This design was run with a modified .lib file in place of the original IHP SG13G2 PDK's. Gate delays, capacitances and power were changed (see the excerpt below), so these are not the results of the original IHP SG13G2. The PDK's .lef, .gds and wire RC files are unchanged.

**config.mk**
```make
export PLATFORM = ihp-sg13g2
export DESIGN_NAME = qpll_quad_init_ctrl_flat
export DESIGN_NICKNAME = d
export VERILOG_FILES = /design/src/rtl/qpll_ctrl_pkg.sv /design/src/rtl/qpll_quad_init_ctrl_if.sv /design/src/rtl/qpll_sync2.sv /design/src/rtl/qpll_quad_init_ctrl.sv /design/src/flat_wrapper.sv
export SDC_FILE = /design/constraint.sdc
export NUM_CORES = 1
export LEC_CHECK = 0
export BUFFER_PORTS_ARGS = -buffer_cell sg13g2_buf_2
export CORE_MARGIN = 22
export CORE_UTILIZATION = 56
export CTS_BUF_LIST = sg13g2_buf_16
export CTS_CLUSTER_DIAMETER = 100
export DETAILED_ROUTE_END_ITERATION = 7
export LIB_FILES = /design/modified/sg13g2_stdcell_typ_1p20V_25C.lib
export PLACE_DENSITY = 0.83
export RECOVER_POWER = 50
export SYNTH_ARGS = -nofsm -noshare
export SYNTH_HDL_FRONTEND = slang
export SYNTH_HIERARCHICAL = 1
export SYNTH_SLANG_ARGS = --single-unit
```
**constraint.sdc**
```tcl
create_clock -name DRPCLK -period 2.6 [get_ports DRPCLK]
set_clock_uncertainty 0.2 [all_clocks]
set_input_delay 0.26 -clock DRPCLK [delete_from_list [all_inputs] [get_ports DRPCLK]]
set_output_delay 0.26 -clock DRPCLK [all_outputs]
set_load 0.02 [all_outputs]
```
**src/rtl/qpll_ctrl_pkg.sv**
```systemverilog
// Shared types for the QPLL quad init sequencer: FSM state encoding and timer sizing.
// No logic, so no latency or backpressure of its own.
package qpll_ctrl_pkg;

    typedef enum logic [2:0] {
        ST_PD        = 3'd0,
        ST_CFG       = 3'd1,
        ST_RST       = 3'd2,
        ST_WAIT_LOCK = 3'd3,
        ST_LOCKED    = 3'd4,
        ST_FAIL      = 3'd5
    } state_e;

    // One shared timer must reach the largest of the cycle parameters without wrapping.
    function automatic int timer_w(input int a, input int b, input int c, input int d);
        int m;
        m = a;
        if (b > m) m = b;
        if (c > m) m = c;
        if (d > m) m = d;
        return $clog2(m) + 1;
    endfunction

endpackage

```
**src/rtl/qpll_quad_init_ctrl_if.sv**
```systemverilog
// QPLL common + DRP bundle between the init sequencer (master) and the quad wrappers (slave).
// Pure wiring; DRP acknowledge is per quad via DRPRDY.
interface qpll_quad_init_ctrl_if #(
    parameter int NUM_QUADS = 1
);
    logic [NUM_QUADS-1:0]    QPLLLOCK;
    logic [NUM_QUADS-1:0]    QPLLREFCLKLOST;
    logic [NUM_QUADS-1:0]    DRPRDY;
    logic [NUM_QUADS-1:0]    QPLLPD;
    logic [NUM_QUADS-1:0]    QPLLRESET;
    logic [NUM_QUADS-1:0]    DRPEN;
    logic [NUM_QUADS-1:0]    DRPWE;
    logic [8*NUM_QUADS-1:0]  DRPADDR;
    logic [16*NUM_QUADS-1:0] DRPDI;

    modport master (
        input  QPLLLOCK, QPLLREFCLKLOST, DRPRDY,
        output QPLLPD, QPLLRESET, DRPEN, DRPWE, DRPADDR, DRPDI
    );

    modport slave (
        output QPLLLOCK, QPLLREFCLKLOST, DRPRDY,
        input  QPLLPD, QPLLRESET, DRPEN, DRPWE, DRPADDR, DRPDI
    );
endinterface

```
**src/rtl/qpll_sync2.sv**
```systemverilog
// Two-flop synchroniser for quasi-static async status bits into the local clock.
// Latency 2 cycles; no backpressure.
module qpll_sync2 #(
    parameter int WIDTH = 1
) (
    input  logic             clk,
    input  logic             rst,
    input  logic [WIDTH-1:0] d,
    output logic [WIDTH-1:0] q
);
    logic [WIDTH-1:0] meta;

    always_ff @(posedge clk) begin
        if (rst) begin
            meta <= '0;
            q    <= '0;
        end else begin
            meta <= d;
            q    <= meta;
        end
    end
endmodule

```
**src/rtl/qpll_quad_init_ctrl.sv**
```systemverilog
// Power-up/reset sequencer for NUM_QUADS QPLL commons: PD, optional DRP cfg, reset, lock wait/retry, lock monitor.
// Lock-in to ALL_LOCKED is 4 cycles; DRP writes wait on DRPRDY with one write outstanding.
module qpll_quad_init_ctrl
    import qpll_ctrl_pkg::*;
#(
    parameter int          NUM_QUADS    = 1,
    parameter int          PD_CYCLES    = 64,
    parameter int          RST_CYCLES   = 16,
    parameter int          LOCK_TIMEOUT = 65536,
    parameter int          DRP_TIMEOUT  = 256,
    parameter int          MAX_RETRIES  = 3,
    parameter int          DRP_CFG_EN   = 0,
    parameter logic [7:0]  CFG_ADDR     = 8'h32,
    parameter logic [15:0] CFG_DATA     = 16'h0
) (
    input  logic                   DRPCLK,
    input  logic                   RESET,
    input  logic                   RESTART,
    qpll_quad_init_ctrl_if.master  qif,
    output logic                   ALL_LOCKED,
    output logic                   FAIL,
    output logic [3:0]             RETRY_CNT,
    output logic [7:0]             LOSS_CNT
);
    localparam int TW = timer_w(PD_CYCLES, RST_CYCLES, LOCK_TIMEOUT, DRP_TIMEOUT);
    localparam int QW = (NUM_QUADS > 1) ? $clog2(NUM_QUADS) : 1;

    state_e                  state, state_nxt;
    logic [TW-1:0]           timer;
    logic                    timer_clr;
    logic [QW-1:0]           quad_idx, quad_idx_nxt;
    logic                    drp_busy, drp_busy_nxt;
    logic                    drp_strobe;
    logic                    timeout;
    logic                    loss_evt;
    logic [3:0]              retry_nxt;
    logic [NUM_QUADS-1:0]    lock_s, lost_s;
    logic                    locks_ok;
    logic [NUM_QUADS-1:0]    drp_en_d;
    logic [8*NUM_QUADS-1:0]  drp_addr_d;
    logic [16*NUM_QUADS-1:0] drp_di_d;

    qpll_sync2 #(.WIDTH(NUM_QUADS)) u_sync_lock (
        .clk (DRPCLK), .rst (RESET), .d (qif.QPLLLOCK), .q (lock_s)
    );

    qpll_sync2 #(.WIDTH(NUM_QUADS)) u_sync_lost (
        .clk (DRPCLK), .rst (RESET), .d (qif.QPLLREFCLKLOST), .q (lost_s)
    );

    assign locks_ok = (&lock_s) && !(|lost_s);

    always_comb begin
        state_nxt    = state;
        timer_clr    = 1'b0;
        quad_idx_nxt = quad_idx;
        drp_busy_nxt = drp_busy;
        drp_strobe   = 1'b0;
        timeout      = 1'b0;
        loss_evt     = 1'b0;
        retry_nxt    = RETRY_CNT;
        if (RESTART) begin
            state_nxt    = ST_PD;
            retry_nxt    = 4'd0;
            drp_busy_nxt = 1'b0;
            quad_idx_nxt = '0;
        end else begin
            case (state)
                ST_PD: begin
                    if (timer == TW'(PD_CYCLES - 1)) begin
                        state_nxt    = (DRP_CFG_EN != 0) ? ST_CFG : ST_RST;
                        quad_idx_nxt = '0;
                        drp_busy_nxt = 1'b0;
                    end
                end
                ST_CFG: begin
                    // The DRP timeout window restarts at each strobe, not at CFG entry.
                    if (!drp_busy) begin
                        drp_strobe   = 1'b1;
                        drp_busy_nxt = 1'b1;
                        timer_clr    = 1'b1;
                    end else if (qif.DRPRDY[quad_idx]) begin
                        drp_busy_nxt = 1'b0;
                        if (quad_idx == QW'(NUM_QUADS - 1)) state_nxt = ST_RST;
                        else quad_idx_nxt = quad_idx + 1'b1;
                    end else if (timer == TW'(DRP_TIMEOUT - 1)) begin
                        timeout = 1'b1;
                    end
                end
                ST_RST: begin
                    if (timer == TW'(RST_CYCLES - 1)) state_nxt = ST_WAIT_LOCK;
                end
                ST_WAIT_LOCK: begin
                    if (locks_ok) begin
                        state_nxt = ST_LOCKED;
                        retry_nxt = 4'd0;
                    end else if (timer == TW'(LOCK_TIMEOUT - 1)) begin
                        timeout = 1'b1;
                    end
                end
                ST_LOCKED: begin
                    if (!locks_ok) begin
                        loss_evt  = 1'b1;
                        state_nxt = ST_RST;
                    end
                end
                ST_FAIL: ;
                default: state_nxt = ST_PD;
            endcase
            if (timeout) begin
                retry_nxt    = RETRY_CNT + 4'd1;
                state_nxt    = (retry_nxt == 4'(MAX_RETRIES)) ? ST_FAIL : ST_RST;
                drp_busy_nxt = 1'b0;
            end
        end
        if (state_nxt != state || RESTART) timer_clr = 1'b1;
    end

    always_comb begin
        drp_en_d   = '0;
        drp_addr_d = '0;
        drp_di_d   = '0;
        for (int q = 0; q < NUM_QUADS; q++) begin
            if (drp_strobe && quad_idx == QW'(q)) begin
                drp_en_d[q]           = 1'b1;
                drp_addr_d[8*q +: 8]  = CFG_ADDR;
                drp_di_d[16*q +: 16]  = CFG_DATA;
            end
        end
    end

    always_ff @(posedge DRPCLK) begin
        if (RESET) begin
            state         <= ST_PD;
            timer         <= '0;
            quad_idx      <= '0;
            drp_busy      <= 1'b0;
            RETRY_CNT     <= 4'd0;
            LOSS_CNT      <= 8'd0;
            ALL_LOCKED    <= 1'b0;
            FAIL          <= 1'b0;
            qif.QPLLPD    <= '1;
            qif.QPLLRESET <= '1;
            qif.DRPEN     <= '0;
            qif.DRPWE     <= '0;
            qif.DRPADDR   <= '0;
            qif.DRPDI     <= '0;
        end else begin
            state     <= state_nxt;
            timer     <= timer_clr ? '0 : ((&timer) ? timer : timer + 1'b1);
            quad_idx  <= quad_idx_nxt;
            drp_busy  <= drp_busy_nxt;
            RETRY_CNT <= retry_nxt;
            if (loss_evt && LOSS_CNT != 8'hFF) LOSS_CNT <= LOSS_CNT + 8'd1;
            ALL_LOCKED    <= (state == ST_LOCKED);
            FAIL          <= (state == ST_FAIL);
            // Power/reset pins decode the next state so they change on the same edge as the state.
            qif.QPLLPD    <= {NUM_QUADS{state_nxt == ST_PD || state_nxt == ST_FAIL}};
            qif.QPLLRESET <= {NUM_QUADS{state_nxt == ST_PD || state_nxt == ST_RST ||
                                        state_nxt == ST_FAIL}};
            qif.DRPEN     <= drp_en_d;
            qif.DRPWE     <= drp_en_d;
            qif.DRPADDR   <= drp_addr_d;
            qif.DRPDI     <= drp_di_d;
        end
    end
endmodule

```
**src/flat_wrapper.sv**
```systemverilog
// flat-port wrapper written by rule: the top's interface ports become plain ports
module qpll_quad_init_ctrl_flat import qpll_ctrl_pkg::*;
#(
    parameter int          NUM_QUADS    = 1,
    parameter int          PD_CYCLES    = 64,
    parameter int          RST_CYCLES   = 16,
    parameter int          LOCK_TIMEOUT = 65536,
    parameter int          DRP_TIMEOUT  = 256,
    parameter int          MAX_RETRIES  = 3,
    parameter int          DRP_CFG_EN   = 0,
    parameter logic [7:0]  CFG_ADDR     = 8'h32,
    parameter logic [15:0] CFG_DATA     = 16'h0
)
  (DRPCLK, RESET, RESTART, ALL_LOCKED, FAIL, RETRY_CNT, LOSS_CNT, qif_QPLLLOCK, qif_QPLLREFCLKLOST, qif_DRPRDY, qif_QPLLPD, qif_QPLLRESET, qif_DRPEN, qif_DRPWE, qif_DRPADDR, qif_DRPDI);
  qpll_quad_init_ctrl_if #(.NUM_QUADS(NUM_QUADS)) qif_i ();
  input  logic DRPCLK;
  input  logic RESET;
  input  logic RESTART;
  output logic ALL_LOCKED;
  output logic FAIL;
  output logic [3:0] RETRY_CNT;
  output logic [7:0] LOSS_CNT;
  input wire logic [$bits(qif_i.QPLLLOCK)-1:0] qif_QPLLLOCK;
  input wire logic [$bits(qif_i.QPLLREFCLKLOST)-1:0] qif_QPLLREFCLKLOST;
  input wire logic [$bits(qif_i.DRPRDY)-1:0] qif_DRPRDY;
  output wire logic [$bits(qif_i.QPLLPD)-1:0] qif_QPLLPD;
  output wire logic [$bits(qif_i.QPLLRESET)-1:0] qif_QPLLRESET;
  output wire logic [$bits(qif_i.DRPEN)-1:0] qif_DRPEN;
  output wire logic [$bits(qif_i.DRPWE)-1:0] qif_DRPWE;
  output wire logic [$bits(qif_i.DRPADDR)-1:0] qif_DRPADDR;
  output wire logic [$bits(qif_i.DRPDI)-1:0] qif_DRPDI;
  assign qif_i.QPLLLOCK = qif_QPLLLOCK;
  assign qif_i.QPLLREFCLKLOST = qif_QPLLREFCLKLOST;
  assign qif_i.DRPRDY = qif_DRPRDY;
  assign qif_QPLLPD = qif_i.QPLLPD;
  assign qif_QPLLRESET = qif_i.QPLLRESET;
  assign qif_DRPEN = qif_i.DRPEN;
  assign qif_DRPWE = qif_i.DRPWE;
  assign qif_DRPADDR = qif_i.DRPADDR;
  assign qif_DRPDI = qif_i.DRPDI;
  qpll_quad_init_ctrl #(.NUM_QUADS(NUM_QUADS), .PD_CYCLES(PD_CYCLES), .RST_CYCLES(RST_CYCLES), .LOCK_TIMEOUT(LOCK_TIMEOUT), .DRP_TIMEOUT(DRP_TIMEOUT), .MAX_RETRIES(MAX_RETRIES), .DRP_CFG_EN(DRP_CFG_EN), .CFG_ADDR(CFG_ADDR), .CFG_DATA(CFG_DATA)) u_core (.DRPCLK(DRPCLK), .RESET(RESET), .RESTART(RESTART), .qif(qif_i), .ALL_LOCKED(ALL_LOCKED), .FAIL(FAIL), .RETRY_CNT(RETRY_CNT), .LOSS_CNT(LOSS_CNT));
endmodule
```
**ihp-sg13g2_excerpts/config.mk**
```make
# Excerpt of ihp-sg13g2/config.mk
# A value set with ?= is a default, which the design's own settings replace.
export DONT_USE_CELLS += \
sg13g2_lgcp_1 \
sg13g2_sighold \
sg13g2_slgcp_1 \
sg13g2_dfrbp_2
export CORE_MARGIN ?= 17.5
export PLACE_DENSITY ?= 0.65
export MIN_ROUTING_LAYER    ?= Metal2
export MAX_ROUTING_LAYER    ?= Metal5
```
**ihp-sg13g2_excerpts/tech.lef**
```lef
# Excerpt of ihp-sg13g2/lef/sg13g2_tech.lef
LAYER Metal2
  TYPE ROUTING ;
  DIRECTION VERTICAL ;
  PITCH 0.48 ;
  WIDTH 0.20 ;
END Metal2
LAYER Metal3
  TYPE ROUTING ;
  DIRECTION HORIZONTAL ;
  PITCH 0.42 ;
  WIDTH 0.20 ;
END Metal3
LAYER Metal4
  TYPE ROUTING ;
  DIRECTION VERTICAL ;
  PITCH 0.48 ;
  WIDTH 0.20 ;
END Metal4
LAYER Metal5
  TYPE ROUTING ;
  DIRECTION HORIZONTAL ;
  PITCH 0.42 ;
  WIDTH 0.20 ;
END Metal5
# Excerpt of ihp-sg13g2/lef/sg13g2_stdcell.lef
SITE CoreSite
  CLASS CORE ;
  SIZE 0.48 BY 3.78 ;
END CoreSite
```
**ihp-sg13g2_excerpts/setRC.tcl**
```tcl
# Excerpt of ihp-sg13g2/setRC.tcl
# Resistance in kohm and capacitance in pF, per um of wire. Final timing uses extracted values instead.
set_layer_rc -layer Metal2 -resistance 2.53519E-03 -capacitance 1.69121E-04
set_layer_rc -layer Metal3 -resistance 1.54329E-03 -capacitance 1.82832E-04
set_layer_rc -layer Metal4 -resistance 6.31424E-04 -capacitance 1.66454E-04
set_layer_rc -layer Metal5 -resistance 6.84051E-04 -capacitance 8.57431E-05
set_wire_rc -signal -resistance 2.07259E-03 -capacitance 1.73072E-04
set_wire_rc -clock -resistance 2.48603E-03 -capacitance 1.44812E-04
```
**ihp-sg13g2_excerpts/modified/cells.lib**
```liberty
/* modified .lib: these are not the original PDK's values */
/* An excerpt, not the whole library; the values are the modified ones that the flow read. It holds,
   for a selection of cell families, the type with the most instances after synthesis (run 1). Some
   cells of the worst setup path after layout (run 1) are included. Some of that path's arcs have
   their delay table, with only the index points near the path's slews and loads. Where several
   tables fit an arc's edges, the slowest sets its delay; tables that set no delay on this path are
   left out. The other tables are samples, cut to their first index points. Other cells, attributes
   and tables are omitted. */
/* /design/modified/sg13g2_stdcell_typ_1p20V_25C.lib (modified) */
library (sg13g2_stdcell_typ_1p20V_25C) {
  delay_model : table_lookup;
  capacitive_load_unit (1,pf);
  leakage_power_unit : "1pW";
  time_unit : "1ns";
  voltage_unit : "1V";
  input_threshold_pct_fall : 50;
  input_threshold_pct_rise : 50;
  nom_voltage : 1.2;
  output_threshold_pct_fall : 50;
  output_threshold_pct_rise : 50;
  slew_lower_threshold_pct_fall : 20;
  slew_lower_threshold_pct_rise : 20;
  slew_upper_threshold_pct_fall : 80;
  slew_upper_threshold_pct_rise : 80;
  power_lut_template (POWER_7x7ds1) {
    variable_1 : input_transition_time;
    variable_2 : total_output_net_capacitance;
  }
  lu_table_template (TIMING_DELAY_7x7ds1) {
    variable_1 : input_net_transition;
    variable_2 : total_output_net_capacitance;
  }
  power_lut_template (passive_POWER_7x1ds1) {
    variable_1 : input_transition_time;
  }
  cell (sg13g2_a21oi_1) {
    area : 9.072;
    cell_leakage_power : 153.399;
    pin (Y) {
      direction : "output";
      function : "!((A1*A2)+B1)";
    }
    pin (A1) {
      direction : "input";
      capacitance : 0.00274267;
      rise_capacitance : 0.00271719;
      fall_capacitance : 0.00276815;
    }
    pin (A2) {
      direction : "input";
      capacitance : 0.00277504;
      rise_capacitance : 0.0028172;
      fall_capacitance : 0.00273288;
    }
    pin (B1) {
      direction : "input";
      capacitance : 0.00261924;
      rise_capacitance : 0.00268341;
      fall_capacitance : 0.00255509;
    }
  }
  cell (sg13g2_a22oi_1) {
    area : 10.8486;
    pin (Y) {
      direction : "output";
      function : "!((A1*A2)+(B1*B2))";
      timing () {
        related_pin : "A1";
        timing_sense : negative_unate;
        timing_type : combinational;
        when : "(A2 * B1)";
        cell_fall (TIMING_DELAY_7x7ds1) {
          index_1 ("0.0966, 0.174");
          index_2 ("0.001, 0.0234, 0.039");
          values ( \
            "0.0981512, 0.234405, 0.317735", \
            "0.124442, 0.282664, 0.370189" \
          );
        }
      }
    }
    pin (A1) {
      direction : "input";
      capacitance : 0.00282429;
      rise_capacitance : 0.00280332;
      fall_capacitance : 0.00284525;
    }
    pin (A2) {
      direction : "input";
      capacitance : 0.00281708;
      rise_capacitance : 0.00286382;
      fall_capacitance : 0.00277034;
    }
    pin (B1) {
      direction : "input";
      capacitance : 0.00276446;
      rise_capacitance : 0.0028893;
      fall_capacitance : 0.00263964;
    }
    pin (B2) {
      direction : "input";
      capacitance : 0.002744;
      rise_capacitance : 0.0028017;
      fall_capacitance : 0.00268632;
    }
  }
  cell (sg13g2_and4_1) {
    area : 14.5152;
    cell_leakage_power : 238.497;
    pin (X) {
      direction : "output";
      function : "(A*B*C*D)";
      timing () {
        related_pin : "B";
        timing_sense : positive_unate;
        timing_type : combinational;
        cell_rise (TIMING_DELAY_7x7ds1) {
          index_1 ("0.0966, 0.174, 0.3294");
          index_2 ("0.001, 0.0234, 0.039");
          values ( \
            "0.191596, 0.293465, 0.348899", \
            "0.220283, 0.323934, 0.379594", \
            "0.264846, 0.372098, 0.428186" \
          );
        }
      }
    }
    pin (A) {
      direction : "input";
      capacitance : 0.00196691;
      rise_capacitance : 0.00195581;
      fall_capacitance : 0.00197801;
    }
    pin (B) {
      direction : "input";
      capacitance : 0.00207151;
      rise_capacitance : 0.00210012;
      fall_capacitance : 0.00204289;
    }
    pin (C) {
      direction : "input";
      capacitance : 0.00206769;
      rise_capacitance : 0.00210403;
      fall_capacitance : 0.00203135;
    }
    pin (D) {
      direction : "input";
      capacitance : 0.00207429;
      rise_capacitance : 0.00211847;
      fall_capacitance : 0.00203011;
    }
  }
  cell (sg13g2_buf_1) {
    area : 7.2576;
    cell_leakage_power : 159.96;
    pin (X) {
      direction : "output";
      function : "A";
      timing () {
        related_pin : "A";
        timing_sense : positive_unate;
        timing_type : combinational;
        cell_fall (TIMING_DELAY_7x7ds1) {
          index_1 ("0.0186, 0.0966, 0.174, 0.3294");
          index_2 ("0.0234, 0.039, 0.0648");
          values ( \
            "0.11868, 0.157051, 0.220185", \
            "0.15635, 0.194794, 0.257978", \
            "0.17981, 0.218374, 0.281726", \
            "0.214048, 0.252507, 0.31593" \
          );
        }
      }
      internal_power () {
        related_pin : "A";
        rise_power (POWER_7x7ds1) {
          index_1 ("0.0186, 0.0966, 0.174");
          index_2 ("0.001, 0.0234, 0.039");
          values ( \
            "0.00417153, 0.00447083, 0.00446314", \
            "0.00397343, 0.00421875, 0.00427481", \
            "0.00400116, 0.00418113, 0.00418742" \
          );
        }
      }
    }
    pin (A) {
      direction : "input";
      capacitance : 0.00217285;
      rise_capacitance : 0.00220102;
      fall_capacitance : 0.00214469;
    }
  }
  cell (sg13g2_dfrbpq_1) {
    area : 48.9888;
    cell_leakage_power : 827.036;
    pin (Q) {
      direction : "output";
      function : "IQ";
      timing () {
        related_pin : "CLK";
        timing_sense : non_unate;
        timing_type : rising_edge;
        cell_fall (TIMING_DELAY_7x7ds1) {
          index_1 ("0.0186, 0.0966, 0.174");
          index_2 ("0.001, 0.0234, 0.039");
          values ( \
            "0.183599, 0.24885, 0.29004", \
            "0.228354, 0.293755, 0.335108", \
            "0.258441, 0.323807, 0.365115" \
          );
        }
      }
    }
    pin (CLK) {
      direction : "input";
      capacitance : 0.0026035;
      rise_capacitance : 0.00279119;
      fall_capacitance : 0.00238453;
      internal_power () {
        rise_power (passive_POWER_7x1ds1) {
          index_1 ("0.0186, 0.0966, 0.174");
          values ( \
            "0.0086165, 0.00831519, 0.00833578" \
          );
        }
      }
    }
    pin (D) {
      direction : "input";
      capacitance : 0.00133444;
      rise_capacitance : 0.00132496;
      fall_capacitance : 0.00134394;
    }
    pin (RESET_B) {
      direction : "input";
      capacitance : 0.00478146;
      rise_capacitance : 0.00479079;
      fall_capacitance : 0.00477368;
    }
    ff (IQ,IQN) {
      clear : "RESET_B'";
      clocked_on : "CLK";
      next_state : "D";
    }
  }
  cell (sg13g2_inv_1) {
    area : 5.4432;
    cell_leakage_power : 91.3546;
    pin (Y) {
      direction : "output";
      function : "!(A)";
      timing () {
        related_pin : "A";
        timing_sense : negative_unate;
        timing_type : combinational;
        cell_rise (TIMING_DELAY_7x7ds1) {
          index_1 ("0.0186, 0.0966");
          index_2 ("0.001, 0.0234");
          values ( \
            "0.0250889, 0.103574", \
            "0.0485967, 0.155402" \
          );
        }
      }
    }
    pin (A) {
      direction : "input";
      capacitance : 0.00275275;
      rise_capacitance : 0.00280243;
      fall_capacitance : 0.00270308;
    }
  }
  cell (sg13g2_mux2_1) {
    area : 18.144;
    cell_leakage_power : 337.484;
    pin (X) {
      direction : "output";
      function : "(!S*A0)+(S*A1)";
      timing () {
        related_pin : "A0";
        timing_sense : positive_unate;
        timing_type : combinational;
        cell_rise (TIMING_DELAY_7x7ds1) {
          index_1 ("0.0186, 0.0966, 0.174");
          index_2 ("0.001, 0.0234, 0.039");
          values ( \
            "0.0940926, 0.1782, 0.231068", \
            "0.136389, 0.220893, 0.273875", \
            "0.165171, 0.250739, 0.303891" \
          );
        }
      }
    }
    pin (A0) {
      direction : "input";
      capacitance : 0.00300299;
      rise_capacitance : 0.00304885;
      fall_capacitance : 0.00295713;
    }
    pin (A1) {
      direction : "input";
      capacitance : 0.00311538;
      rise_capacitance : 0.00316105;
      fall_capacitance : 0.00306971;
    }
    pin (S) {
      direction : "input";
      capacitance : 0.00545433;
      rise_capacitance : 0.00550432;
      fall_capacitance : 0.00540435;
    }
  }
  cell (sg13g2_nand2_1) {
    area : 7.2576;
    cell_leakage_power : 216.113;
    pin (Y) {
      direction : "output";
      function : "!(A*B)";
      timing () {
        related_pin : "A";
        timing_sense : negative_unate;
        timing_type : combinational;
        cell_rise (TIMING_DELAY_7x7ds1) {
          index_1 ("0.0186, 0.0966, 0.174");
          index_2 ("0.001, 0.0234, 0.039");
          values ( \
            "0.029079, 0.111181, 0.166523", \
            "0.0559432, 0.165777, 0.223092", \
            "0.0693495, 0.209034, 0.273196" \
          );
        }
      }
    }
    pin (A) {
      direction : "input";
      capacitance : 0.0024819;
      rise_capacitance : 0.00251777;
      fall_capacitance : 0.00244603;
    }
    pin (B) {
      direction : "input";
      capacitance : 0.00256118;
      rise_capacitance : 0.00266259;
      fall_capacitance : 0.00245977;
    }
  }
  cell (sg13g2_nor2_1) {
    area : 7.2576;
    cell_leakage_power : 139.311;
    pin (Y) {
      direction : "output";
      function : "!(A+B)";
      internal_power () {
        related_pin : "B";
        rise_power (POWER_7x7ds1) {
          index_1 ("0.0186, 0.0966");
          index_2 ("0.001, 0.0234");
          values ( \
            "0.0015888, 0.00188597", \
            "0.00152947, 0.00170581" \
          );
        }
      }
    }
    pin (A) {
      direction : "input";
      capacitance : 0.00243254;
      rise_capacitance : 0.00240974;
      fall_capacitance : 0.00245534;
    }
    pin (B) {
      direction : "input";
      capacitance : 0.00233525;
      rise_capacitance : 0.00239422;
      fall_capacitance : 0.00227627;
    }
  }
  cell (sg13g2_nor4_1) {
    area : 10.8864;
    pin (Y) {
      direction : "output";
      function : "!(A+B+C+D)";
      timing () {
        related_pin : "A";
        timing_sense : negative_unate;
        timing_type : combinational;
        cell_rise (TIMING_DELAY_7x7ds1) {
          index_1 ("0.0186, 0.0966, 0.174");
          index_2 ("0.001, 0.0234");
          values ( \
            "0.147155, 0.485905", \
            "0.179274, 0.519015", \
            "0.200675, 0.543537" \
          );
        }
      }
    }
    pin (A) {
      direction : "input";
      capacitance : 0.0023894;
      rise_capacitance : 0.00236192;
      fall_capacitance : 0.00241687;
    }
    pin (B) {
      direction : "input";
      capacitance : 0.0024024;
      rise_capacitance : 0.0023951;
      fall_capacitance : 0.0024097;
    }
    pin (C) {
      direction : "input";
      capacitance : 0.00237786;
      rise_capacitance : 0.00238894;
      fall_capacitance : 0.00236678;
    }
    pin (D) {
      direction : "input";
      capacitance : 0.00226607;
      rise_capacitance : 0.00233957;
      fall_capacitance : 0.00219258;
    }
  }
  cell (sg13g2_o21ai_1) {
    area : 9.072;
    cell_leakage_power : 151.968;
    pin (Y) {
      direction : "output";
      function : "!((A1+A2)*B1)";
      timing () {
        related_pin : "A1";
        timing_sense : negative_unate;
        timing_type : combinational;
        cell_rise (TIMING_DELAY_7x7ds1) {
          index_1 ("0.0186, 0.0966, 0.174");
          index_2 ("0.001, 0.0234");
          values ( \
            "0.125662, 0.420419", \
            "0.179255, 0.48134", \
            "0.214102, 0.533478" \
          );
        }
      }
    }
    pin (A1) {
      direction : "input";
      capacitance : 0.00320297;
      rise_capacitance : 0.00329097;
      fall_capacitance : 0.00311497;
    }
    pin (A2) {
      direction : "input";
      capacitance : 0.00317357;
      rise_capacitance : 0.00335116;
      fall_capacitance : 0.00299598;
    }
    pin (B1) {
      direction : "input";
      capacitance : 0.00304915;
      rise_capacitance : 0.00313464;
      fall_capacitance : 0.00296366;
    }
  }
  cell (sg13g2_or2_1) {
    area : 9.072;
    cell_leakage_power : 222.896;
    pin (X) {
      direction : "output";
      function : "(A+B)";
      timing () {
        related_pin : "A";
        timing_sense : positive_unate;
        timing_type : combinational;
        cell_rise (TIMING_DELAY_7x7ds1) {
          index_1 ("0.0186, 0.0966");
          index_2 ("0.001, 0.0234");
          values ( \
            "0.079477, 0.172501", \
            "0.131878, 0.225639" \
          );
        }
      }
    }
    pin (A) {
      direction : "input";
      capacitance : 0.00264156;
      rise_capacitance : 0.00263145;
      fall_capacitance : 0.00265166;
    }
    pin (B) {
      direction : "input";
      capacitance : 0.00245792;
      rise_capacitance : 0.00251339;
      fall_capacitance : 0.00240244;
    }
  }
  cell (sg13g2_tiehi) {
    area : 7.2576;
    cell_leakage_power : 102.196;
    pin (L_HI) {
      direction : "output";
      function : "1";
    }
  }
  cell (sg13g2_xor2_1) {
    area : 14.5152;
    cell_leakage_power : 245.807;
    pin (X) {
      direction : "output";
      function : "(A^B)";
      timing () {
        related_pin : "A";
        timing_sense : non_unate;
        timing_type : combinational;
        cell_rise (TIMING_DELAY_7x7ds1) {
          index_1 ("0.0186, 0.0966, 0.174");
          index_2 ("0.001, 0.0234, 0.039");
          values ( \
            "0.0781058, 0.253587, 0.373774", \
            "0.116162, 0.29761, 0.418188", \
            "0.139451, 0.334668, 0.456255" \
          );
        }
      }
    }
    pin (A) {
      direction : "input";
      capacitance : 0.00499838;
      rise_capacitance : 0.00505788;
      fall_capacitance : 0.00493889;
    }
    pin (B) {
      direction : "input";
      capacitance : 0.00446798;
      rise_capacitance : 0.00453859;
      fall_capacitance : 0.00439737;
    }
  }
}
```
The following results are with the modified .lib, not the original.
Word level (Yosys, flattened, before mapping)
Index checks and enable logic that the tools add are counted.
W data, S select, Z words.
{"block": "classes", "addsub": 4, "n_lt_le_gt_ge": 1, "eq_ne": 17, "mux": 39, "bitwise": 1, "n_reduce_logical": 20}
{"operator": "$mux W3", "n": 10}
{"operator": "$mux W1", "n": 21}
{"operator": "$pmux W3 S6", "n": 1}
{"operator": "$add A17 B1 Y17 const B", "n": 1}
{"operator": "$eq A17 B16 Y1 const B", "n": 1}
{"operator": "$eq A17 B4 Y1 const B", "n": 1}
{"operator": "$eq A17 B6 Y1 const B", "n": 1}
{"operator": "$eq A17 B8 Y1 const B", "n": 1}
{"operator": "$reduce_and A17 Y1", "n": 1}
{"operator": "$mux W4", "n": 3}
{"operator": "$eq A3 B2 Y1 const B", "n": 3}
{"operator": "$eq A3 B3 Y1 const B", "n": 3}
{"operator": "$add A8 B1 Y8 const B", "n": 1}
{"operator": "$ne A8 B8 Y1 const B", "n": 1}
{"operator": "$logic_not A3 Y1", "n": 2}
{"operator": "$mux W6", "n": 1}
{"operator": "$ne A2 B1 Y1 const B", "n": 3}
{"operator": "$pmux W1 S2", "n": 3}
{"operator": "$reduce_bool A2 Y1", "n": 3}
{"operator": "$add A4 B1 Y4 const B", "n": 1}
{"operator": "$eq A4 B2 Y1 const B", "n": 1}
{"operator": "$logic_or A1 B1 Y1", "n": 4}
{"operator": "$reduce_and A2 Y1", "n": 2}
{"operator": "$reduce_and A4 Y1", "n": 1}
{"operator": "9 further kinds", "n": 12}
{"block": "word_totals", "ff_bits": 51, "in_bits": 6, "out_inout_bits": 42, "word_cells": 98}

Logic depth before layout (Yosys ltp)
Gate-level depths: netlist (run 1).
{"block": "logic_depth", "ltp_word": 12, "depth_mapped": 11, "ltp_nobuf": 7}

Cells and area by module
The synthesis (run 1) kept the hierarchy.
{"mod": "qpll_quad_init_ctrl", "n_inst": 1, "cells_per_inst": 249, "area_per_inst_um2": 3900.8, "seq_area_each_um2": 1861.6}
{"mod": "qpll_sync2", "n_inst": 2, "cells_per_inst": 5, "area_per_inst_um2": 123.4, "seq_area_each_um2": 98.0}

Least setup slack after synthesis (run 1)
Ideal clock, no wire load.
{"block": "synth_timing", "kind": "reg-to-reg", "from": "register u_core.timer[1]", "to": "register u_core.timer[12]", "setup_time_ns": 0.149, "t_arrival_ns": 1.824, "t_required_ns": 2.251, "setup_slack_ns": 0.428, "stages_incl_launch_ff": 11, "n_path_buf": 3, "path_cell_list": "dfrbpq_1 > nand4_1 > nor4_2 > a22oi_1 > buf_4 > or2_1 > a221oi_1 > o21ai_1 > buf_4 > buf_8 > nor2_2"}
{"block": "synth_between", "elab_chain_cells": 12, "word_cells_on_any_way": 22}
{"element": "start: declaration", "line": "qpll_quad_init_ctrl.sv:29", "source": "logic [TW-1:0] timer;"}
{"element": "start signal: assignment", "line": "qpll_quad_init_ctrl.sv:150", "source": "timer <= timer_clr ? '0 : ((&timer) ? timer : timer + 1'b1);"}
{"element": "$eq A17 B8 Y1", "line": "qpll_quad_init_ctrl.sv:86", "source": "end else if (timer == TW'(DRP_TIMEOUT - 1)) begin"}
{"element": "$mux W1", "line": "qpll_quad_init_ctrl.sv:86"}
{"element": "$mux W1", "line": "qpll_quad_init_ctrl.sv:82", "source": "end else if (qif.DRPRDY[quad_idx]) begin"}
{"element": "$mux W1", "line": "qpll_quad_init_ctrl.sv:78", "source": "if (!drp_busy) begin"}
{"element": "$pmux W1 S2", "line": "qpll_quad_init_ctrl.sv:68", "source": "case (state)"}
{"element": "$mux W1", "line": "qpll_quad_init_ctrl.sv:62", "source": "if (RESTART) begin"}
{"element": "$mux W3", "line": "qpll_quad_init_ctrl.sv:110", "source": "if (timeout) begin"}
{"element": "$mux W3", "line": "qpll_quad_init_ctrl.sv:62"}
{"element": "$ne A3 B3 Y1", "line": "qpll_quad_init_ctrl.sv:116", "source": "if (state_nxt != state || RESTART) timer_clr = 1'b1;"}
{"element": "$logic_or A1 B1 Y1", "line": "qpll_quad_init_ctrl.sv:116"}
{"element": "$mux W1", "line": "qpll_quad_init_ctrl.sv:116"}
{"element": "$reduce_or A2 Y1 (no line)"}
Parallel ways exist; a longest one is shown, timed or not. The select of a mux whose other input is x is not followed.
A chain may end at the register's enable or synchronous reset.

Worst setup path in the final report (run 1)
{"block": "layout_timing", "from": "register u_core.timer[16]", "to": "register u_core.timer[4]"}
The elaborated chain is that of the path after synthesis.

The excerpt's cells in the synthesized netlist (run 1)
{"lib_cell": "dfrbpq_1", "n": 42, "total_area_um2": 2057.5}
{"lib_cell": "buf_1", "n": 28, "total_area_um2": 203.2}
{"lib_cell": "nor2_1", "n": 26, "total_area_um2": 188.7}
{"lib_cell": "nand2_1", "n": 15, "total_area_um2": 108.9}
{"lib_cell": "xor2_1", "n": 12, "total_area_um2": 174.2}
{"lib_cell": "a21oi_1", "n": 12, "total_area_um2": 108.9}
{"lib_cell": "o21ai_1", "n": 8, "total_area_um2": 72.6}
{"lib_cell": "inv_1", "n": 8, "total_area_um2": 43.5}
{"lib_cell": "and4_1", "n": 7, "total_area_um2": 101.6}
{"lib_cell": "nor4_1", "n": 5, "total_area_um2": 54.4}
{"lib_cell": "a22oi_1", "n": 3, "total_area_um2": 32.5}
{"lib_cell": "or2_1", "n": 3, "total_area_um2": 27.2}
{"lib_cell": "tiehi", "n": 3, "total_area_um2": 21.8}
{"lib_cell": "mux2_1", "n": 1, "total_area_um2": 18.1}
{"lib_cell": "other types (17)", "n": 86, "total_area_um2": 934.4}
{"lib_cell": "all cells", "n": 259, "total_area_um2": 4147.6}

Worst setup path after layout (run 1), arc by arc
With extracted wires. A load is pins plus wire; the timer also models wire resistance, so a delay can differ from the table's value at that load.
{"block": "layout_path_start", "kind": "reg-to-reg", "launch_clk_at_ns": 0.1749}
{"lib_cell": "dfrbpq_1", "arc": "CLK to Q", "edge_in_out": "rise to fall", "input_wire_delay_ns": 0.0000, "input_transition_ns": 0.0241, "fanout": 6, "load_pF": 0.0210, "cell_delay_ns": 0.2448}
{"lib_cell": "nor4_1", "arc": "A to Y", "edge_in_out": "fall to rise", "input_wire_delay_ns": 0.0000, "input_transition_ns": 0.0857, "fanout": 1, "load_pF": 0.0036, "cell_delay_ns": 0.2144}
{"lib_cell": "and4_1", "arc": "B to X", "edge_in_out": "rise to rise", "input_wire_delay_ns": 0.0000, "input_transition_ns": 0.1621, "fanout": 4, "load_pF": 0.0186, "cell_delay_ns": 0.2970}
{"lib_cell": "a22oi_1", "arc": "A1 to Y", "edge_in_out": "rise to fall", "input_wire_delay_ns": 0.0003, "input_transition_ns": 0.1218, "fanout": 3, "load_pF": 0.0110, "cell_delay_ns": 0.1706}
{"lib_cell": "buf_1", "arc": "A to X", "edge_in_out": "fall to fall", "input_wire_delay_ns": 0.0001, "input_transition_ns": 0.1399, "fanout": 7, "load_pF": 0.0331, "cell_delay_ns": 0.1930}
{"lib_cell": "o21ai_1", "arc": "A1 to Y", "edge_in_out": "fall to rise", "input_wire_delay_ns": 0.0005, "input_transition_ns": 0.1197, "fanout": 2, "load_pF": 0.0088, "cell_delay_ns": 0.2967}
{"lib_cell": "and4_1", "arc": "D to X", "edge_in_out": "rise to rise", "input_wire_delay_ns": 0.0001, "input_transition_ns": 0.2436, "fanout": 1, "load_pF": 0.0040, "cell_delay_ns": 0.2606}
{"lib_cell": "a221oi_1", "arc": "C1 to Y", "edge_in_out": "rise to fall", "input_wire_delay_ns": 0.0000, "input_transition_ns": 0.0536, "fanout": 3, "load_pF": 0.0156, "cell_delay_ns": 0.0983}
{"lib_cell": "nor3_1", "arc": "B to Y", "edge_in_out": "fall to rise", "input_wire_delay_ns": 0.0002, "input_transition_ns": 0.1911, "fanout": 1, "load_pF": 0.0044, "cell_delay_ns": 0.1878}
{"block": "layout_capture", "t_arrival_ns": 2.1396, "t_required_ns": 2.3928, "setup_slack_ns": 0.2533}

The following results are with the modified .lib, not the original.
==> run metrics, run 1 <==
run status=finished clean; IR drop worst, VDD=2.26 mV; placer's final routability congestion estimate=0.526; global-route wire length before repair=10900 µm; CTS H-tree depth=3; kind of critical path=register to register; Final Hold Fails=0; routed length per placed instance=19.5 µm; required time reported for the critical path endpoint=2.39 ns; share of layout cells above drive strength 1=7.85%; average instance area after synthesis=16.0 µm²; leakage dissipation=262 nW; Relative slew margins=82.2%; number of max-cap violations=0; Layout fillers=342; Most used DFF post-synth=sg13g2_dfrbpq_1; drt first-iter violations=105; total number of tap cells=0; footprint of the multi-input gates=1760 µm²; vias in the first global route=1824; Max FO, Critical Path=7; worst hold slack=0.0772 ns; CTS tree=built; Synth area leaders=sg13g2_dfrbpq_1 (50%), sg13g2_buf_1 (4.9%), sg13g2_nor2_1 (4.5%), sg13g2_xor2_1 (4.2%), sg13g2_nor3_1 (3.5%); end-of-flow core utilization=71.1%; remaining routing DRC violations=0; number of antenna violations at the first check in global routing=0; unrepaired setup endpoints after global routing=no; power per cell area=253 nW/µm²; insertion delay to the later sink of the worst-skew pair=0.17 ns; Placed Cells=324; GR Util All Layers=5.67%; clock buffers created by TritonCTS=9; Initial Utilization=58.0%; area leader, netlist=sg13g2_dfrbpq_1; CTS Root Buffer Type=sg13g2_buf_16; count of unique library cells instantiated by Yosys=31; hold-fix buffers at CTS=0; non-filler instance count after layout=344; Num Clock Sinks=42; row count=22; number of setup violations in the final report=0; count of antenna-violating nets left after detailed routing=0; highest attainable clock frequency=426 MHz; clock-pin slew of the registers on the worst-case setup and hold paths=0.02 ns; Boundary Pins=48; Metal2 layer wirelength in the final routing=3410 µm; fin worst setup slack=0.253 ns; Avg Vias per Cell=5.28; post-place setup slack=0.160 ns; post-CTS setup buffer count=0; period utilisation layout=90.3%; Synth top area share=49.6%; setup total negative slack=0 ns; deepest clock path buffer count=2; die height=130 µm; type of element launching the critical path=register; HPWL Detailed=5360 µm; CP arrival=2.14 ns; area of the die=16900 µm²; max-fanout violation count=0; largest net degree at the start of global routing=9; count of buffers inserted at the top-level ports=26; die span in x=130 µm; Post-Synthesis Cells=259; total length of routed wires=6720 µm; Metal3 wirelength from detailed routing=2990 µm; Worst setup EP type=register; transition time of the tightest slew-check pin=0.448 ns; number of slew-limit violations in the final report=0; Metal4 WL post-DR=313 µm; antenna cells=0; number of nets in the layout=346; aggregate global routing overflow=0; growth of design area from synthesis to finish=22.4%; total iterations of the first detailed-routing run=4; storage element area=2060 µm²; post-route minimum period=2.35 ns; floorplan core area=7150 µm²; flip-flop and latch count after synthesis=42; warnings from Yosys=6; Vias=1816; Cell Area, Synth=4150 µm²; highest routing layer actually used=Metal5; Resized Gates After CTS=0; sequential cell area fraction in the yosys report=49.6%; Hold WC Path Type=primary input to register
[per-stage QoR]
step,total power [W],area (µm²)
4_1_cts,0.00130,5080
5_1_grt,0.00133,5080
3_5_place_dp,0.000721,4640
3_3_place_gp,0.000721,4640
2_1_floorplan,0.000721,4580
6_report,0.00129,5080
[layout make-up]
class	count	area share, %
clock inverter	6	0.643
timing repair buffer	42	6.25
sequential	42	40.5
multi-input combinational	174	34.7
inverter	8	0.857
tie	63	9.00
clock buffer	9	8.04
[routing by layer]
layer,up-vias,global-route usage [%]
Metal5,-,0
Metal4,2,0
Metal3,52,8.82
Metal2,763,14.6
Metal1,999,-
[registers in the layout, summed over array words and instances (netlist names)]
register / cells
u_core/u_sync_lost/meta: 1
u_core/ALL_LOCKED: 1
u_core/LOSS_CNT: 8
u_core/timer: 17
u_core/drp_busy: 1
u_core/RETRY_CNT: 4
u_core/qif.DRPADDR: 1
u_core/FAIL: 1
u_core/qif.QPLLPD: 1
u_core/u_sync_lost/q: 1
u_core/state: 3
u_core/qif.QPLLRESET: 1
u_core/u_sync_lock/q: 1
u_core/u_sync_lock/meta: 1
[worst max-delay path: stages, from the launching register on]
cell             delay (ns)
sg13g2_dfrbpq_1        0.24
sg13g2_nor4_1          0.21
sg13g2_and4_1          0.30
sg13g2_a22oi_1         0.17
sg13g2_buf_1           0.19
sg13g2_o21ai_1         0.30
sg13g2_and4_1          0.26
sg13g2_a221oi_1        0.10
sg13g2_nor3_1          0.19
[where the power goes]
part,total (W),switching (W),internal (W)
Clock,0.000567,0.000194,0.000373
Combinational,0.0000348,0.0000291,0.00000562
Sequential,0.000684,0.00000134,0.000683
[cells by family (layout without fill, tap and decap cells)]
kind of cell | Yosys count | after routing | share of synthesized area [%]
muxes | 1 | 1 | 0.437
DFF | 42 | 42 | 49.6
AOI/OAI and AO/OA | 26 | 26 | 6.21
buffers and inverters | 39 | 65 | 7.22
and+or+nand+nor | 127 | 127 | 28.8
other | 4 | 63 | 0.700
xor gates and xnor gates | 20 | 20 | 7.00
[Yosys cell counts, types with 2 or more instances]
master,number
sg13g2_tiehi,3
sg13g2_xor2_1,12
sg13g2_and2_1,5
sg13g2_nor2_2,9
sg13g2_nand4_1,6
sg13g2_buf_4,2
sg13g2_o21ai_1,8
sg13g2_nor2b_1,11
sg13g2_a22oi_1,3
sg13g2_and4_1,7
sg13g2_dfrbpq_1,42
sg13g2_and3_1,4
sg13g2_nand3b_1,2
sg13g2_nor4_1,5
sg13g2_inv_1,8
sg13g2_nand3_1,11
sg13g2_nor2_1,26
sg13g2_nand2b_1,4
sg13g2_a221oi_1,3
sg13g2_xnor2_1,8
sg13g2_or2_1,3
sg13g2_buf_1,28
sg13g2_nand2_1,15
sg13g2_a21oi_1,12
sg13g2_nor3_1,16
[worst paths after layout]
kind | endpoint | slack, ns | start | cells past startpoint
worst min register to register | u_core/u_sync_lock/q | 0.11 | u_core/u_sync_lock/meta | 1
worst min-delay path | u_core/u_sync_lost/meta | 0.08 | qif_QPLLREFCLKLOST | 2
worst max-delay path | u_core/timer[4] | 0.25 | u_core/timer[16] | 8
worst max register to register | u_core/timer[4] | 0.25 | u_core/timer[16] | 8
[cells in the final DEF (no fill, tap or decap), drive strengths merged]
| master | count |
|---|---|
| or2 | 3 |
| and4 | 7 |
| nand3 | 11 |
| nand4 | 6 |
| tiehi | 42 |
| dfrbpq | 42 |
| nand2b | 4 |
| a22oi | 3 |
| inv | 14 |
| buf | 51 |
| mux2 | 1 |
| or4 | 1 |
| o21ai | 8 |
| nor3 | 16 |
| nand2 | 15 |
| xor2 | 12 |
| and3 | 4 |
| tielo | 21 |
| and2 | 5 |
| nor2 | 35 |
| nand3b | 2 |
| xnor2 | 8 |
| a221oi | 3 |
| nor2b | 12 |
| a21oi | 12 |
| nor4 | 6 |
(Power assumes the default switching activity.)
==> run 2: changes to the inputs <==
--- a/config.mk
+++ b/config.mk
@@ -6,7 +6,8 @@
 export NUM_CORES = 1
 export LEC_CHECK = 0
 export BUFFER_PORTS_ARGS = -buffer_cell sg13g2_buf_2
-export CORE_MARGIN = 22
+export CORE_ASPECT_RATIO = 0.7
+export CORE_MARGIN = 25
 export CORE_UTILIZATION = 56
 export CTS_BUF_LIST = sg13g2_buf_16
 export CTS_CLUSTER_DIAMETER = 100
The following results are with the modified .lib, not the original.
==> run 2 against run 1 <==
Design area increased by 0.21%. Worst setup slack worse by 0.15 ns. Critical path depth grew 1. Combinational power increased by 1%. Cell count stayed put. Clock power is 0.9% higher. First-iteration DRC count is 5.7% lower. Via count grew 2.0%. Count of clock-buffer cells in the layout did not move. Fmax shrank 5.8%. Power rose by 0.41%. Die area grew 10%. Highest routed layer is now Metal4.
==> run metrics, run 2 (synthesis gave the netlist of run 1 again) <==
run status=finished clean; Placed Cells=323; non-filler instance count after layout=344; share of layout cells above drive strength 1=8.14%; worst r2r src=u_core/timer[4]; register with the most flip-flops=u_core/timer; period utilisation layout=95.8%; clock buffers created by TritonCTS=9; leakage dissipation=234 nW; routed length per placed instance=21.5 µm; floorplan core area=6960 µm²; CP arrival=2.29 ns; area of the die=18700 µm²; Hold Startpoint=qif_QPLLREFCLKLOST; Max FO, Critical Path=7; type of element launching the critical path=register; number of antenna violations at the first check in global routing=0; largest net degree at the start of global routing=9; fin worst setup slack=0.108 ns; antenna cells=0; number of nets in the layout=346; growth of design area from synthesis to finish=22.7%; CTS H-tree depth=3; top library cells by usage in the layout, fill and taps aside=sg13g2_dfrbpq_1 (42), sg13g2_tiehi (42), sg13g2_buf_1 (35), sg13g2_nor2_1 (26), sg13g2_tielo (21); transition time of the tightest slew-check pin=0.435 ns; drt first-iter violations=99; insertion delay to the later sink of the worst-skew pair=0.18 ns; Relative slew margins=82.6%; Finished Cell Area=5090 µm²; row count=18; Hold WC Path Type=primary input to register; worst hold slack=0.0662 ns; IR drop worst, VDD=1.76 mV; total length of routed wires=7400 µm; hold-fix buffers at CTS=0; total number of tap cells=0; Vias=1853; Avg Vias per Cell=5.39; deepest clock path buffer count=2; required time reported for the critical path endpoint=2.40 ns; die height=122 µm; number of max-cap violations=0; post-place setup slack=0.0693 ns; GR Util All Layers=5.56%; power per cell area=254 nW/µm²; Initial Utilization=59.6%; remaining routing DRC violations=0; number of flip-flops in the largest register=17; global-route wire length before repair=11500 µm; end-of-flow core utilization=73.2%; highest attainable clock frequency=401 MHz; CTS tree=built; registers with the most flip-flops=u_core/timer (17), u_core/LOSS_CNT (8), u_core/RETRY_CNT (4); Boundary Pins=48; die span in x=153 µm; kind of critical path=register to register; clock-pin slew of the registers on the worst-case setup and hold paths=0.02 ns; Worst setup EP type=register; number of slew-limit violations in the final report=0; Critical Path Start=u_core/timer[4]; post-route minimum period=2.49 ns; placed standard-cell area=4630 µm²; number of setup violations in the final report=0; HPWL Detailed=5740 µm; count of antenna-violating nets left after detailed routing=0; aggregate global routing overflow=0; max-fanout violation count=0; CTS Root Buffer Type=sg13g2_buf_16; total iterations of the first detailed-routing run=4; Num Clock Sinks=42; count of buffers inserted at the top-level ports=26; placer's final routability congestion estimate=0.531; Final Hold Fails=0; vias in the first global route=1910
-- run 2: cell count changes in the layout (fill, tap and decap cells not counted) --
cell,before,now
sg13g2_nor4_1,5,4
sg13g2_nor4_2,1,2
-- run 2: timing repair --
item | 4_1_cts | 5_1_grt
setup buffers | 0 | 6
setup endpoints to repair | 0 | 19
resized for setup | 0 | 2
-- run 2: path summary, 6_finish.rpt --
| path | depth (start not counted) | end | slack, ns |
|---|---|---|---|
| worst max-delay path | 9 | u_core/timer[8] | 0.11 |
| worst min-delay path | 2 | u_core/u_sync_lost/meta | 0.07 |
| worst max register to register | 9 | u_core/timer[8] | 0.11 |
| worst min register to register | 1 | u_core/u_sync_lock/q | 0.11 |
-- run 2: cell type report --
class,instances,area (µm²)
Inverter,8,43.5
Clock inverter,6,32.7
Tie cell,63,457
Timing Repair Buffer,42,318
Fill cell,338,1870
Sequential cell,42,2060
Multi-Input combinational cell,174,1770
Clock buffer,9,408
-- run 2: per-layer routing --
| metal | part of all wire [%] | track usage, % | wire [µm] |
|---|---|---|---|
| Metal5 | 0 | 0 | 0 |
| Metal4 | 2.7 | 0.0509 | 197 |
| Metal3 | 49 | 9.68 | 3660 |
| Metal2 | 48 | 13.0 | 3540 |
-- run 2: per-stage QoR --
stage | power [W] | TNS, ns
global route | 0.00133 | -0.337
detailed placement | 0.000721 | 0
global placement | 0.000721 | 0
floorplan | 0.000721 | 0
finish | 0.00129 | 0
CTS | 0.00130 | 0
-- run 2: power breakdown --
group	internal (W)	switching, W
Combinational	0.00000534	0.0000298
Sequential	0.000683	0.00000126
Clock	0.000373	0.000199
-- run 2: critical path, stage by stage (launching register included) --
cell	delay, ns
sg13g2_dfrbpq_1	0.25
sg13g2_nand4_1	0.16
sg13g2_buf_2	0.13
sg13g2_nor4_2	0.27
sg13g2_a22oi_1	0.21
sg13g2_buf_1	0.20
sg13g2_nor2_1	0.15
sg13g2_o21ai_1	0.17
sg13g2_a221oi_1	0.42
sg13g2_nor3_1	0.16
==> run 3: changes to the inputs <==
--- a/config.mk
+++ b/config.mk
@@ -15,6 +15,7 @@
 export LIB_FILES = /design/modified/sg13g2_stdcell_typ_1p20V_25C.lib
 export PLACE_DENSITY = 0.83
 export RECOVER_POWER = 50
+export REMOVE_ABC_BUFFERS = 1
 export SYNTH_ARGS = -nofsm -noshare
 export SYNTH_HDL_FRONTEND = slang
 export SYNTH_HIERARCHICAL = 1
The following results are with the modified .lib, not the original.
==> run 3 against run 2 <==
Wire length increased by 0.38%. Register-to-register slack improved by 0.08 ns. Critical path depth unchanged. Cell count increased by 0.58%. Flip-flop and latch count is the same. Sequential power about the same. First-iteration DRC count is 10% higher. Critical endpoint is now u_core/timer[14]. Non-clock buffer count increased by 2. Worst setup slack better by 0.082 ns. Global-route usage is 0.14 points higher. Power hardly changed. Fmax rose by 3.4%.
==> run metrics, run 3 (synthesis gave the netlist of run 1 again) <==
Boundary Pins=48; power per cell area=254 nW/µm²; Final Hold Fails=0; CTS Root Buffer Type=sg13g2_buf_16; clock-pin slew of the registers on the worst-case setup and hold paths=0.02 ns; insertion delay to the later sink of the worst-skew pair=0.18 ns; Placed Cells=324; worst r2r src=u_core/timer[16]; area of the die=18700 µm²; total iterations of the first detailed-routing run=4; required time reported for the critical path endpoint=2.42 ns; run status=finished clean; CP arrival=2.23 ns; hold-fix buffers at CTS=0; remaining routing DRC violations=0; GR Util All Layers=5.70%; antenna cells=0; share of layout cells above drive strength 1=7.80%; vias in the first global route=1910; kind of critical path=register to register; hold path cells=2; footprint of the multi-input gates=1760 µm²; count of buffers inserted at the top-level ports=26; Max FO, Critical Path=6; clock buffers created by TritonCTS=9; HPWL Detailed=5630 µm; placer's final routability congestion estimate=0.546; largest net degree at the start of global routing=9; floorplan core area=6960 µm²; CTS tree=built; registers with the most flip-flops=u_core/timer (17), u_core/LOSS_CNT (8), u_core/RETRY_CNT (4); number of flip-flops in the largest register=17; non-filler instance count after layout=346; period utilisation layout=92.7%; number of nets in the layout=348; leakage dissipation=244 nW; Layout fillers=317; aggregate global routing overflow=0; depth of the worst register-to-register path=9; global-route wire length before repair=11700 µm; setup total negative slack=0 ns; row count=18; storage element area=2060 µm²; Critical Path Start=u_core/timer[16]; top library cells by usage in the layout, fill and taps aside=sg13g2_dfrbpq_1 (42), sg13g2_tiehi (42), sg13g2_buf_1 (37), sg13g2_nor2_1 (26), sg13g2_tielo (21); die height=122 µm; total number of tap cells=0; post-route minimum period=2.41 ns; max-fanout violation count=0; Hold Startpoint=qif_QPLLLOCK; Vias=1851; register with the most flip-flops=u_core/timer; growth of design area from synthesis to finish=22.8%; highest attainable clock frequency=415 MHz; number of max-cap violations=0; type of element launching the critical path=register; Num Clock Sinks=42; count of antenna-violating nets left after detailed routing=0; total length of routed wires=7430 µm; number of slew-limit violations in the final report=0; deepest clock path buffer count=2; drt first-iter violations=109; Worst setup EP type=register; number of antenna violations at the first check in global routing=0; transition time of the tightest slew-check pin=0.425 ns; number of setup violations in the final report=0; Relative slew margins=83.0%; IR drop worst, VDD=3.31 mV; routed length per placed instance=21.5 µm; CTS H-tree depth=3; Avg Vias per Cell=5.35; Hold WC Path Type=primary input to register; die span in x=153 µm; Initial Utilization=59.6%
run 3: stage by stage:
step	utilization [%]	setup WS (ns)	instance area, µm²	hold WS (ns)	power, W
2_1_floorplan	-	-0.396	4320	0.0944	0.000713
3_3_place_gp	66.6	0.217	4640	0.102	0.000721
3_5_place_dp	66.6	0.117	4640	0.108	0.000722
4_1_cts	73.0	0.0992	5080	0.0523	0.00130
5_1_grt	73.2	-0.0101	5090	0.0567	0.00134
6_report	73.2	0.190	5090	0.0677	0.00129
run 3: what timing repair did:
| item | CTS | global route |
|---|---|---|
| setup endpoints to repair | 0 | 17 |
| setup buffers | 0 | 7 |
| gates resized for setup | 0 | 1 |
run 3: power breakdown:
| part | total [W] | internal [W] | switching [W] |
|---|---|---|---|
| Clock | 0.000572 | 0.000373 | 0.000199 |
| Combinational | 0.0000356 | 0.00000567 | 0.0000299 |
| Sequential | 0.000684 | 0.000683 | 0.00000144 |
| Total | 0.00129 | 0.00106 | 0.000230 |
run 3: path summary, 6_finish.rpt:
kind,end,slack (ns)
worst max-delay path,u_core/timer[14],0.19
worst min-delay path,u_core/u_sync_lock/meta,0.07
worst max register to register,u_core/timer[14],0.19
worst min register to register,u_core/u_sync_lost/q,0.12
run 3: routing by layer:
layer   track usage, %  up-vias  wire length, µm
Metal4           0.102        0              195
Metal5               0        -                0
Metal3            9.98       47             3740
Metal2            13.2      805             3490
Metal1               -      999                -
run 3: worst max-delay path, cell delays in order, from the launching register on:
cell	delay, ns
sg13g2_dfrbpq_1	0.26
sg13g2_nor4_1	0.23
sg13g2_and4_1	0.32
sg13g2_a22oi_1	0.18
sg13g2_or2_1	0.22
sg13g2_a221oi_1	0.21
sg13g2_o21ai_1	0.26
sg13g2_buf_1	0.14
sg13g2_buf_1	0.13
sg13g2_a21oi_1	0.10
run 3: final cells by class:
type                            instances  area share (%)
Timing Repair Buffer                   44            6.52
Multi-Input combinational cell        174            34.6
Clock inverter                          6           0.641
Clock buffer                            9            8.02
Tie cell                               63            8.98
Sequential cell                        42            40.4
Inverter                                8           0.855
